**config.mk**
```make
export PLATFORM = ihp-sg13g2
export DESIGN_NAME = mux_rr_sched_flat
export DESIGN_NICKNAME = d
export VERILOG_FILES = /design/src/rtl/mux_rr_sched_if.sv /design/src/rtl/mux_rr_sched.sv /design/src/flat_wrapper.sv
export SDC_FILE = /design/constraint.sdc
export NUM_CORES = 1
export LEC_CHECK = 0
export BUFFER_PORTS_ARGS = -buffer_cell sg13g2_buf_2
export CORE_UTILIZATION = 60
export DETAILED_ROUTE_END_ITERATION = 6
export GPL_TIMING_DRIVEN = 0
export PLACE_DENSITY_LB_ADDON = 0.05
export SKIP_LAST_GASP = 1
export SLEW_MARGIN = 20
export SYNTH_ARGS = -nofsm -noshare
export SYNTH_HDL_FRONTEND = slang
export SYNTH_SLANG_ARGS = --single-unit
```
**constraint.sdc**
```tcl
create_clock -name clk -period 4.3 [get_ports clk]
set_input_delay 0.43 -clock clk [delete_from_list [all_inputs] [get_ports clk]]
set_output_delay 0.43 -clock clk [all_outputs]
set_load 0.05 [all_outputs]
```
**src/rtl/mux_rr_sched_if.sv**
```systemverilog
// mux_rr_sched_if: request/grant and shared mux data signals of the round-robin scheduler
interface mux_rr_sched_if;
    logic [7:0] req;
    logic [7:0] a;
    logic [7:0] gnt;
    logic [2:0] sel;
    logic       busy;
    logic       y;
    modport master (output req, a, input gnt, sel, busy, y);
    modport slave  (input req, a, output gnt, sel, busy, y);
endinterface

```
**src/rtl/mux_rr_sched.sv**
```systemverilog
// mux_rr_sched: round-robin owner of an 8:1 mux with bounded bursts per grant
module mux_rr_sched #(
    parameter int BURST_MAX = 4
) (
    input logic           clk,
    input logic           rst,
    mux_rr_sched_if.slave bus
);
    typedef enum logic {IDLE, GRANT} state_t;
    state_t     state, state_n;
    logic [2:0] ptr, ptr_n, sel_n, win, idx;
    logic [7:0] cnt, cnt_n, gnt_n;
    logic       any, rel;
    // scan from the highest offset down so the entry nearest ptr wins last
    always_comb begin
        win = ptr;
        any = 1'b0;
        idx = ptr;
        for (int k = 7; k >= 0; k--) begin
            idx = ptr + 3'(k);
            if (bus.req[idx]) begin
                win = idx;
                any = 1'b1;
            end
        end
    end
    assign rel = !bus.req[bus.sel] || cnt == 8'(BURST_MAX);
    always_comb begin
        state_n = state;
        ptr_n   = ptr;
        cnt_n   = cnt;
        sel_n   = bus.sel;
        gnt_n   = bus.gnt;
        if (state == IDLE || rel) begin
            if (any) begin
                state_n = GRANT;
                gnt_n   = 8'b1 << win;
                sel_n   = win;
                cnt_n   = 8'd1;
                ptr_n   = win + 3'd1;
            end else if (state == GRANT) begin
                state_n = IDLE;
                gnt_n   = '0;
            end
        end else begin
            cnt_n = cnt + 8'd1;
        end
    end
    always_ff @(posedge clk or posedge rst) begin
        if (rst) begin
            state   <= IDLE;
            ptr     <= '0;
            cnt     <= '0;
            bus.sel <= '0;
            bus.gnt <= '0;
        end else begin
            state   <= state_n;
            ptr     <= ptr_n;
            cnt     <= cnt_n;
            bus.sel <= sel_n;
            bus.gnt <= gnt_n;
        end
    end
    assign bus.busy = state == GRANT;
    assign bus.y    = bus.busy & bus.a[bus.sel];
endmodule
```
**src/flat_wrapper.sv**
```systemverilog
// flat-port wrapper written by rule: the top's interface ports become plain ports
module mux_rr_sched_flat 
#(
    parameter int BURST_MAX = 4
)
  (clk, rst, bus_req, bus_a, bus_gnt, bus_sel, bus_busy, bus_y);
  mux_rr_sched_if bus_i ();
  input logic clk;
  input logic rst;
  input wire logic [$bits(bus_i.req)-1:0] bus_req;
  input wire logic [$bits(bus_i.a)-1:0] bus_a;
  output wire logic [$bits(bus_i.gnt)-1:0] bus_gnt;
  output wire logic [$bits(bus_i.sel)-1:0] bus_sel;
  output wire logic [$bits(bus_i.busy)-1:0] bus_busy;
  output wire logic [$bits(bus_i.y)-1:0] bus_y;
  assign bus_i.req = bus_req;
  assign bus_i.a = bus_a;
  assign bus_gnt = bus_i.gnt;
  assign bus_sel = bus_i.sel;
  assign bus_busy = bus_i.busy;
  assign bus_y = bus_i.y;
  mux_rr_sched #(.BURST_MAX(BURST_MAX)) u_core (.clk(clk), .rst(rst), .bus(bus_i));
endmodule
```
### Word level (Yosys, flattened, before mapping)

Cells that the tools add are included.

| word-level totals | value |
|---|---|
| bits of input ports | 18 |
| word-level logic and storage cells | 75 |
| register bits after elaboration | 23 |

| operators by class | value |
|---|---|
| bitwise operators | 2 |
| order comparisons | 9 |
| add/subtract/negate cells | 9 |
| reduce and logical (&&, ||, !) cells | 6 |
| multiplexer cells | 41 |
| shifts and indexed selects | 1 |
| eq/ne operators | 2 |

Operator list:

| cell | number |
|---|---|
| $lt 3x4->1 const B | 9 |
| $mux 8 | 4 |
| $bmux 1 s3 | 10 |
| $mux 3 | 8 |
| $mux 1 | 19 |
| $add 3x3->3 const B | 4 |
| $add 8x1->8 const B | 1 |
| $eq 8x3->1 const B | 1 |
| $shl 1x3->8 const A | 1 |
| $add 3x1->3 const B | 2 |
| $add 3x2->3 const B | 2 |
| $reduce_and 2->1 | 2 |
| $logic_or 1x1->1 | 2 |
| $ne 2x1->1 const B | 1 |
| $reduce_bool 2->1 | 1 |
| $and 1x1->1 | 1 |
| $logic_not 1->1 | 1 |
| $not 1->1 | 1 |

### Longest topological paths before layout

Gate-level depths: netlist of the first run.

| depth | value |
|---|---|
| depth after elaboration | 13 |
| depth in mapped cells | 12 |
| depth with buffers taken out | 8 |

### Least setup slack after synthesis of the first run

No wires, ideal clock.

| timing path | value |
|---|---|
| path type | input to register |
| start point | input bus_req[4] |
| end point | register u_core.ptr[2] |
| library setup time | 0.133 ns |
| stages on the path | 11 |
| slack | 2.572 ns |
| data arrival time | 1.596 ns |
| path buffers | 3 |
| path through | buf_2 mux2_1 buf_4 mux4_1 nor2_1 a221oi_1 o21ai_1 nor2b_1 buf_4 a21o_1 nand4_1 |

| on the way | value |
|---|---|
| longest elaborated chain between the ends | 11 |
| elaborated cells between the ends (all ways) | 39 |
| classes of those cells | 1 x add/sub; 34 x mux; 4 x reduce/logical |

Ends and longest elaborated chain:

| item | RTL line | source |
|---|---|---|
| start, declared | flat_wrapper.sv:10 | `input wire logic [$bits(bus_i.req)-1:0] bus_req;` |
| $bmux 1 s3 | mux_rr_sched.sv:21 | `if (bus.req[idx]) begin` |
| $mux 1 (implied by the code) | mux_rr_sched.sv:21 |  |
| $mux 3 or $mux 1 (tied branches) (8 in a row) | mux_rr_sched.sv:21 |  |
| $add 3x1->3 or $reduce_and 2->1 (tied branches) | - |  |
| end signal, assigned | mux_rr_sched.sv:58 | `ptr <= ptr_n;` |
| end, declared | mux_rr_sched.sv:11 | `logic [2:0] ptr, ptr_n, sel_n, win, idx;` |

Several ways; a longest one is shown, not always the timed one. The select of a mux whose other input is x is not followed.
A chain may end at the register's enable or synchronous reset.

### Worst setup path in the final report of the first run

| timing path | value |
|---|---|
| start point | register u_core.ptr[0] |
| end point | register u_core.ptr[2] |

| on the way | value |
|---|---|
| longest elaborated chain between the ends | 12 |
| elaborated cells between the ends (all ways) | 41 |
| classes of those cells | 8 x add/sub; 32 x mux; 1 x reduce/logical |

Ends and longest elaborated chain:

| item | RTL line | source |
|---|---|---|
| $add 3x3->3 | mux_rr_sched.sv:20 | `idx = ptr + 3'(k);` |
| $bmux 1 s3 | mux_rr_sched.sv:21 |  |
| $mux 1 (implied by the code) | mux_rr_sched.sv:21 |  |
| $mux 3 or $mux 1 (tied branches) (8 in a row) | mux_rr_sched.sv:21 |  |
| $add 3x1->3 or $reduce_and 2->1 (tied branches) | - |  |

Several ways; a longest one is shown, not always the timed one. The select of a mux whose other input is x is not followed.

==> results of run 1 <==
-- state kept, by name, summed over array words and instances, names as in the netlist --
register         flops
u_core.bus.gnt       8
u_core.cnt           8
u_core.bus.sel       3
u_core.ptr           3
u_core.bus.busy      1
-- layout make-up --
| type | instances | area (sq um) | share of cell area |
|---|---|---|---|
| Multi-Input combinational cell | 214 | 2670 | 0.562 |
| Buffer | 23 | 376 | 0.0791 |
| Inverter | 14 | 76.2 | 0.0161 |
| Timing Repair Buffer | 51 | 421 | 0.0887 |
| Sequential cell | 23 | 1130 | 0.237 |
| Clock inverter | 1 | 5.44 | 0.00115 |
| Clock buffer | 5 | 72.6 | 0.0153 |
-- Yosys cell counts, drive strengths merged (5+ instances only) --
library cell  number
and2              13
a221oi            11
inv               14
nand2             24
a21o              13
dfrbpq            23
nor2              12
buf               23
a21oi             18
mux2              20
o21ai             33
mux4              14
a22oi              9
nand2b             5
nand3             10
nor2b             11
-- metal layers --
| layer | vias to the layer above | wire [microns] |
|---|---|---|
| Metal3 | 75 | 4330 |
| Metal1 | 1157 | - |
| Metal2 | 1069 | 4350 |
| Metal5 | - | 23 |
| Metal4 | 4 | 336 |
-- how the worst min path moves through the flow --
stage	startpoint	endpoint	slack, ns	depth (start not counted)
2_1_floorplan	u_core.cnt[4]	u_core.cnt[4]	0.28	1
3_3_place_gp	u_core.bus.gnt[1]	u_core.bus.gnt[1]	0.27	2
3_5_place_dp	u_core.bus.gnt[1]	u_core.bus.gnt[1]	0.27	2
4_1_cts	u_core.bus.gnt[1]	u_core.bus.gnt[1]	0.28	2
5_1_grt	u_core.bus.gnt[0]	u_core.bus.gnt[0]	0.31	2
6_report	u_core.bus.gnt[1]	u_core.bus.gnt[1]	0.28	2
-- critical path: stages, from the launching register on --
cell	delay, ns
dfrbpq_1	0.20
buf_8	0.09
buf_8	0.07
buf_1	0.22
buf_8	0.14
buf_1	0.21
buf_2	0.17
buf_1	0.21
nor2b_1	0.11
o21ai_1	0.12
a221oi_1	0.11
or3_1	0.23
a221oi_1	0.29
nand3_1	0.17
nand4_1	0.06
-- logic make-up after synthesis --
| family | synth area share |
|---|---|
| buf+inv | 0.106 |
| mux | 0.212 |
| simple gates | 0.201 |
| flops | 0.265 |
| xor+xnor | 0.00684 |
| compound gates | 0.208 |
-- layout by cell type, fill, tap and decap left out, types with 3 or more instances in the layout --
master | synthesis | routed
a21oi_1 | 18 | 18
nor2b_1 | 11 | 11
dfrbpq_1 | 23 | 23
mux2_1 | 18 | 18
and2_1 | 13 | 13
nor2_1 | 12 | 12
mux4_1 | 14 | 14
buf_8 | 5 | 5
nand2_1 | 22 | 22
a21o_1 | 13 | 13
inv_1 | 14 | 15
buf_2 | 8 | 36
nand3b_1 | 3 | 3
nand2b_1 | 5 | 5
buf_1 | 3 | 26
buf_4 | 5 | 10
a22oi_1 | 9 | 9
a221oi_1 | 11 | 11
nand4_1 | 3 | 3
o21ai_1 | 33 | 33
nand3_1 | 10 | 10
-- power breakdown --
group | internal, mW | switching [mW]
Clock | 0.0435 | 0.0421
Combinational | 0.594 | 0.652
Sequential | 0.389 | 0.0375
-- per-stage QoR --
step	hold WS [ns]	power [mW]	std cells
6_report	0.280	1.76	331
5_1_grt	0.311	1.87	331
4_1_cts	0.284	1.74	331
3_5_place_dp	0.272	1.65	325
3_3_place_gp	0.271	1.59	302
2_1_floorplan	0.280	1.39	274
==> flow_summary.toml, run 1 <==
[run_status]
outcome = "completed"

[timing]
tightest_slew_ns = 0.297
slew_violations = 0
fmax_mhz = 396
setup_ws_ns = 1.77
setup_violations = 0
fin_skew_ns = 0.00328
hold_viol = 0
relSlewSlack = 0.881
finalCritPeriodShare = 0.588
period_needed_ns = 2.53
drv_fanout = 0
rsz0062_at_grt = "no"
tns_ns = 0

[route]
drc = 0
avgRoutedWirePerCell_microns = 27.3
drtAntennaViolNets = 0
dr.pass1.iters = 4
wl_microns = 9040
num_vias = 2305
drt_iter0_markers = 203
avgViaCountPerCell = 6.96

[yosys]
yosys-top-cells-area = "dfrbpq_1 (27%), mux4_1 (13%), mux2_1 (7.7%)"
yosysTopAreaCellShare = 0.265
synth_area_per_cell_sq_um = 15.5
ys_ff_latch = 23
yosys_warnings = 1
syn_area_sq_um = 4250
yosysSeqAreaShare = 0.265
synth_top_cell_by_area = "dfrbpq_1"
synth_nets = 292
synth_cells = 274
synth.distinct_cells = 33
ys.flop_type = "dfrbpq_1"

[floorplan]
die_h_microns = 119
core_area_sq_um = 6630
num_tap_cells = 0
die_w_microns = 119
start_util = 0.641
row_count = 21
io_pins = 31
die-area_sq_um = 14200

[worst_setup_path]
r2r-start = "u_core.ptr[0]"
r2r_end = "u_core.ptr[2]"
worst_setup_path_end_kind = "flip-flop"
cp.arrival_ns = 2.59
start_kind = "flip-flop"
cp-startpoint = "u_core.ptr[0]"
worstSetupEndpoint = "u_core.ptr[2]"
cp_max_fo = 8
rrSetupSlack_ns = 1.77
required_ns = 4.36
r2r_cells = 14
worstSetupPathType = "reg -> reg"

[clocking]
htreeDepth = 2
hold_buffers = 0
post_cts_resized = 0
cts_buffer_depth = 2
cts_tree = "done"
cts_setup_buffers = 0
numCtsBuffers = 5
path_clk_slew_ns = 0.04
clock_latency_ns = 0.18
clockRootBuffer = "buf_4"
cts.sinks = 23

[grt]
gr-usage-metal3 = 0.155
grt_usage = 0.0914
grt_overflow = 0
use_metal2 = 0.216
first_global_vias = 2348
top_usage_layer = "Metal2"
grt_max_degree = 9
grt_pass1_wl_microns = 14900
use_metal4 = 0.00134
antenna_found_initial = 0

[layout]
post-route-util = 0.716
nNetsFinal = 350
n_fill_cell = 330
n_antenna_cell = 0
drive_above_1_share = 0.178
fin_area_sq_um = 4750
area_delta_synth_final_pct = 11.7

[job]
maxCapViolCount = 0

[place]
place.port_buffers = 28
dpl_cell_area_sq_um = 4670
gp_congestion = 0.572
hpwl_microns = 7260
place_ws_ns = 1.85

[hold_path]
hold_path_class = "reg -> reg"

[power_and_ir_drop]
p_leak_nw = 146
vdd_drop_max_mv = 2.43
p_per_area_nw_per_um2 = 370
(Power assumes the default switching activity.)
==> run 2, diff against run 1 <==
--- a/config.mk
+++ b/config.mk
@@ -6,7 +6,7 @@
 export NUM_CORES = 1
 export LEC_CHECK = 0
 export BUFFER_PORTS_ARGS = -buffer_cell sg13g2_buf_2
-export CORE_UTILIZATION = 60
+export CORE_UTILIZATION = 55
 export DETAILED_ROUTE_END_ITERATION = 6
 export GPL_TIMING_DRIVEN = 0
 export PLACE_DENSITY_LB_ADDON = 0.05
==> constraint.sdc (replaced) <==
create_clock -name clk -period 2 [get_ports clk]
set_input_delay 0.2 -clock clk [delete_from_list [all_inputs] [get_ports clk]]
set_output_delay 0.2 -clock clk [all_outputs]
set_load 0.05 [all_outputs]
==> flow_summary.toml, run 2 (same netlist as run 1, synthesis figures left out) <==
[run_status]
outcome = "completed"

[worst_setup_path]
crit_chain = "buf_8 > buf_8 > buf_4 > nor2b_1 > a22oi_1 > nand3_1 > a221oi_1 > o21ai_1 > nor2b_1 > buf_4 > buf_2 > a21o_1 > nand4_1"
slowest_stage = "a221oi_1"
start_kind = "flip-flop"
critPathTopFamily = "compound AO/OA/AOI/OAI gates"
r2r_cells = 13
worstSetupPathType = "reg -> reg"
slowest_delay_ns = 0.26
cp.arrival_ns = 1.98
worst_setup_path_end_kind = "flip-flop"
required_ns = 2.06
crit_cells = 13
cp_max_fo = 8
path_buf_inv = 5

[clocking]
htreeDepth = 2
cts_buffer_depth = 2
hold_buffers = 0
cts.sinks = 23
cts_tree = "done"
clockRootBuffer = "buf_4"
numCtsBuffers = 5
clock_latency_ns = 0.19
path_clk_slew_ns = 0.05

[timing]
relSlewSlack = 0.900
fin_skew_ns = 0.00715
rsz0062_at_grt = "yes"
finalCritPeriodShare = 0.960
hold_viol = 0
fmax_mhz = 521
period_needed_ns = 1.92
drv_fanout = 0
tightest_slew_ns = 0.250
setup_violations = 0
tns_ns = 0
slew_violations = 0

[grt]
grt_max_degree = 9
grt_pass1_wl_microns = 15200
first_global_vias = 2406
antenna_found_initial = 0
grt_overflow = 0
grt_usage = 0.0862

[power_and_ir_drop]
p_leak_nw = 177
vdd_drop_max_mv = 7.72
p_per_area_nw_per_um2 = 810
power_mw = 4.04

[floorplan]
core_area_sq_um = 7260
io_pins = 31
start_util = 0.585
die_h_microns = 123
die-area_sq_um = 15100
row_count = 22
die_w_microns = 123
num_tap_cells = 0

[route]
drt_iter0_markers = 169
num_vias = 2373
wl_microns = 9790
drtAntennaViolNets = 0
dr.pass1.iters = 4
avgViaCountPerCell = 6.90
drc = 0
avgRoutedWirePerCell_microns = 28.5

[place]
gp_congestion = 0.555
place.port_buffers = 28
hpwl_microns = 7310

[layout]
drive_above_1_share = 0.233
layout_commonest_cell = "buf_2"
area_delta_synth_final_pct = 17.4
layout_common_cells = "buf_2 (40), o21ai_1 (33), buf_1 (27)"
n_antenna_cell = 0
largestRegisters = "u_core.bus.gnt (8), u_core.cnt (8)"
nNetsFinal = 363

[hold_path]
min_path_cells = 2
hold_path_class = "reg -> reg"

[job]
maxCapViolCount = 0
-- run 2: worst register-to-register path: cells and delay by family, from the launching register on --
kind / cells / stage delay [ns]
buffers and inverters: 5 / 0.49
AO/OA/AOI/OAI: 4 / 0.62
flip-flops: 1 / 0.20
AND/OR/NAND/NOR: 4 / 0.46
-- run 2: stage by stage --
step / cells / worst slack (ns) / util / hold WS (ns) / instance area [sq um]
2_1_floorplan: 274 / 0.337 / - / 0.280 / 4250
3_3_place_gp: 302 / 0.201 / 0.620 / 0.272 / 4500
3_5_place_dp: 325 / -0.385 / 0.643 / 0.275 / 4670
4_1_cts: 338 / 0.0212 / 0.666 / 0.287 / 4840
5_1_grt: 344 / -0.0781 / 0.687 / 0.310 / 4990
6_report: 344 / 0.0792 / 0.687 / 0.284 / 4990
-- run 2: what timing repair did --
item                                    4_1_cts  5_1_grt
setup buffers                                 7        6
resized for setup                            14       18
pin swaps                                     4       15
endpoints found under the setup margin       19       13
cloned                                        0        0
-- run 2: layout make-up --
type	count	area, sq um
Fill cell	355	2280
Inverter	14	78.0
Multi-Input combinational cell	214	2700
Timing Repair Buffer	64	611
Clock inverter	1	5.44
Clock buffer	5	72.6
Sequential cell	23	1130
Buffer	23	390
-- run 2: power by group --
part,switching [mW],internal (mW)
Combinational,1.47,1.45
Clock,0.101,0.0937
Sequential,0.0839,0.840
-- run 2: routing by layer --
layer / up-vias / global-route usage / routed length, microns
Metal5: - / 0 / 0
Metal4: 0 / 0.00430 / 540
Metal3: 109 / 0.149 / 4690
Metal2: 1081 / 0.197 / 4560
Metal1: 1183 / - / -
-- run 2: worst paths after layout --
check / from / endpoint / slack [ns]
worst max-delay path: u_core.ptr[0] / u_core.ptr[2] / 0.08
worst min-delay path: u_core.bus.gnt[1] / u_core.bus.gnt[1] / 0.28
worst max register to register: u_core.ptr[0] / u_core.ptr[2] / 0.08
worst min register to register: u_core.bus.gnt[1] / u_core.bus.gnt[1] / 0.28
max in group asynchronous: rst / u_core.bus.gnt[0] / 1.14
min in group asynchronous: rst / u_core.cnt[7] / 0.34
==> run 3, diff against run 2 <==
--- a/config.mk
+++ b/config.mk
@@ -6,7 +6,9 @@
 export NUM_CORES = 1
 export LEC_CHECK = 0
 export BUFFER_PORTS_ARGS = -buffer_cell sg13g2_buf_2
-export CORE_UTILIZATION = 55
+export CELL_PAD_IN_SITES_DETAIL_PLACEMENT = 1
+export CELL_PAD_IN_SITES_GLOBAL_PLACEMENT = 2
+export CORE_UTILIZATION = 36
 export DETAILED_ROUTE_END_ITERATION = 6
 export GPL_TIMING_DRIVEN = 0
 export PLACE_DENSITY_LB_ADDON = 0.05
==> flow_summary.toml, run 3 (same netlist as run 1, synthesis figures left out) <==
[run_status]
outcome = "completed"

[timing]
tns_ns = 0
hold_viol = 0
setup_violations = 0
slew_violations = 0
rsz0062_at_grt = "yes"
drv_fanout = 0
hold_slack_ns = 0.283
setup_ws_ns = 0.0414
fin_skew_ns = 0.00396
relSlewSlack = 0.891
tightest_slew_ns = 0.272
period_needed_ns = 1.96
fmax_mhz = 511
finalCritPeriodShare = 0.979

[layout]
nNetsFinal = 373
layout_commonest_cell = "buf_2"
n_antenna_cell = 0
area_delta_synth_final_pct = 20.0
drive_above_1_share = 0.251
largestRegisters = "u_core.bus.gnt (8), u_core.cnt (8)"
layout_common_cells = "buf_2 (41), o21ai_1 (33), buf_1 (33)"
n_fill_cell = 820

[place]
place.port_buffers = 28
gp_congestion = 0.535
place_ws_ns = -0.354
hpwl_microns = 8410

[hold_path]
hold_path_class = "reg -> reg"

[worst_setup_path]
worst_setup_path_end_kind = "flip-flop"
worstSetupPathType = "reg -> reg"
required_ns = 2.07
start_kind = "flip-flop"
cp.arrival_ns = 2.03
cp_max_fo = 8

[route]
wl_metal3_microns = 5090
avgRoutedWirePerCell_microns = 30.6
metal2_length_microns = 5600
drt_iter0_markers = 152
avgViaCountPerCell = 6.60
wl_microns = 10800
dr.pass1.iters = 4
drc = 0
drtAntennaViolNets = 0
num_vias = 2338
wl_metal4_microns = 133

[clocking]
cts_tree = "done"
hold_buffers = 0
numCtsBuffers = 5
cts_buffer_depth = 2
path_clk_slew_ns = 0.05
cts.sinks = 23
clockRootBuffer = "buf_4"
clock_latency_ns = 0.19
htreeDepth = 2

[grt]
grt_pass1_wl_microns = 17100
grt_max_degree = 9
grt_usage = 0.0738
first_global_vias = 2513
antenna_found_initial = 0
grt_overflow = 0

[power_and_ir_drop]
p_leak_nw = 394
power_mw = 4.23
p_per_area_nw_per_um2 = 829
vdd_drop_max_mv = 4.28

[floorplan]
start_util = 0.372
die_h_microns = 144
num_tap_cells = 0
die-area_sq_um = 20600
row_count = 28
core_area_sq_um = 11400
io_pins = 31
die_w_microns = 144

[job]
maxCapViolCount = 0
[run 3: repair_timing]
action | CTS | global route
pin swaps | 5 | 18
setup buffers | 12 | 13
endpoints found under the setup margin | 22 | 15
resized for setup | 14 | 28
[run 3: worst paths after layout]
kind                                    from  cells after the start           endpoint  slack, ns
hold reg to reg            u_core.bus.gnt[1]                      2  u_core.bus.gnt[1]       0.28
min in group asynchronous                rst                      3      u_core.cnt[7]       0.41
max in group asynchronous                rst                      4      u_core.cnt[2]       1.28
setup / recovery               u_core.ptr[1]                     15      u_core.ptr[2]       0.04
setup reg to reg               u_core.ptr[1]                     15      u_core.ptr[2]       0.04
hold / removal             u_core.bus.gnt[1]                      2  u_core.bus.gnt[1]       0.28
[run 3: layout make-up]
cell class | instances | area (sq um) | area share
Buffer | 23 | 399 | 0.0783
Clock buffer | 5 | 72.6 | 0.0142
Clock inverter | 1 | 5.44 | 0.00107
Inverter | 14 | 78.0 | 0.0153
Multi-Input combinational cell | 214 | 2710 | 0.532
Sequential cell | 23 | 1130 | 0.222
Timing Repair Buffer | 74 | 699 | 0.137
[run 3: stage by stage]
| step | area (sq um) | std cells | utilization |
|---|---|---|---|
| after floorplan | 4250 | 274 | - |
| after global placement | 4500 | 302 | 0.394 |
| after detailed placement | 4670 | 325 | 0.408 |
| after CTS | 4880 | 343 | 0.427 |
| after global routing | 5100 | 354 | 0.446 |
| final | 5100 | 354 | 0.446 |
[run 3: per-layer routing]
| metal | GRT usage | share of wire | vias to the layer above |
|---|---|---|---|
| Metal3 | 0.127 | 0.47 | 28 |
| Metal1 | - | - | 1205 |
| Metal4 | 0 | 0.012 | 2 |
| Metal5 | 0 | 0.00037 | - |
| Metal2 | 0.173 | 0.52 | 1103 |
[run 3: where the power goes]
| group | total [mW] | internal, mW | switching (mW) |
|---|---|---|---|
| clock network | 0.197 | 0.0938 | 0.103 |
| registers | 0.925 | 0.842 | 0.0831 |
| logic | 3.11 | 1.57 | 1.54 |
| total | 4.23 | 2.50 | 1.72 |
[run 3: critical path, cell delays in order, from the launching register on]
cell	delay, ns
dfrbpq_2	0.21
buf_16	0.08
buf_16	0.07
buf_8	0.08
mux2_2	0.19
a21o_1	0.12
a221oi_1	0.27
buf_1	0.14
and2_2	0.12
a21o_1	0.13
buf_8	0.08
buf_8	0.07
a221oi_1	0.03
buf_2	0.11
nand3_1	0.05
nand4_1	0.08
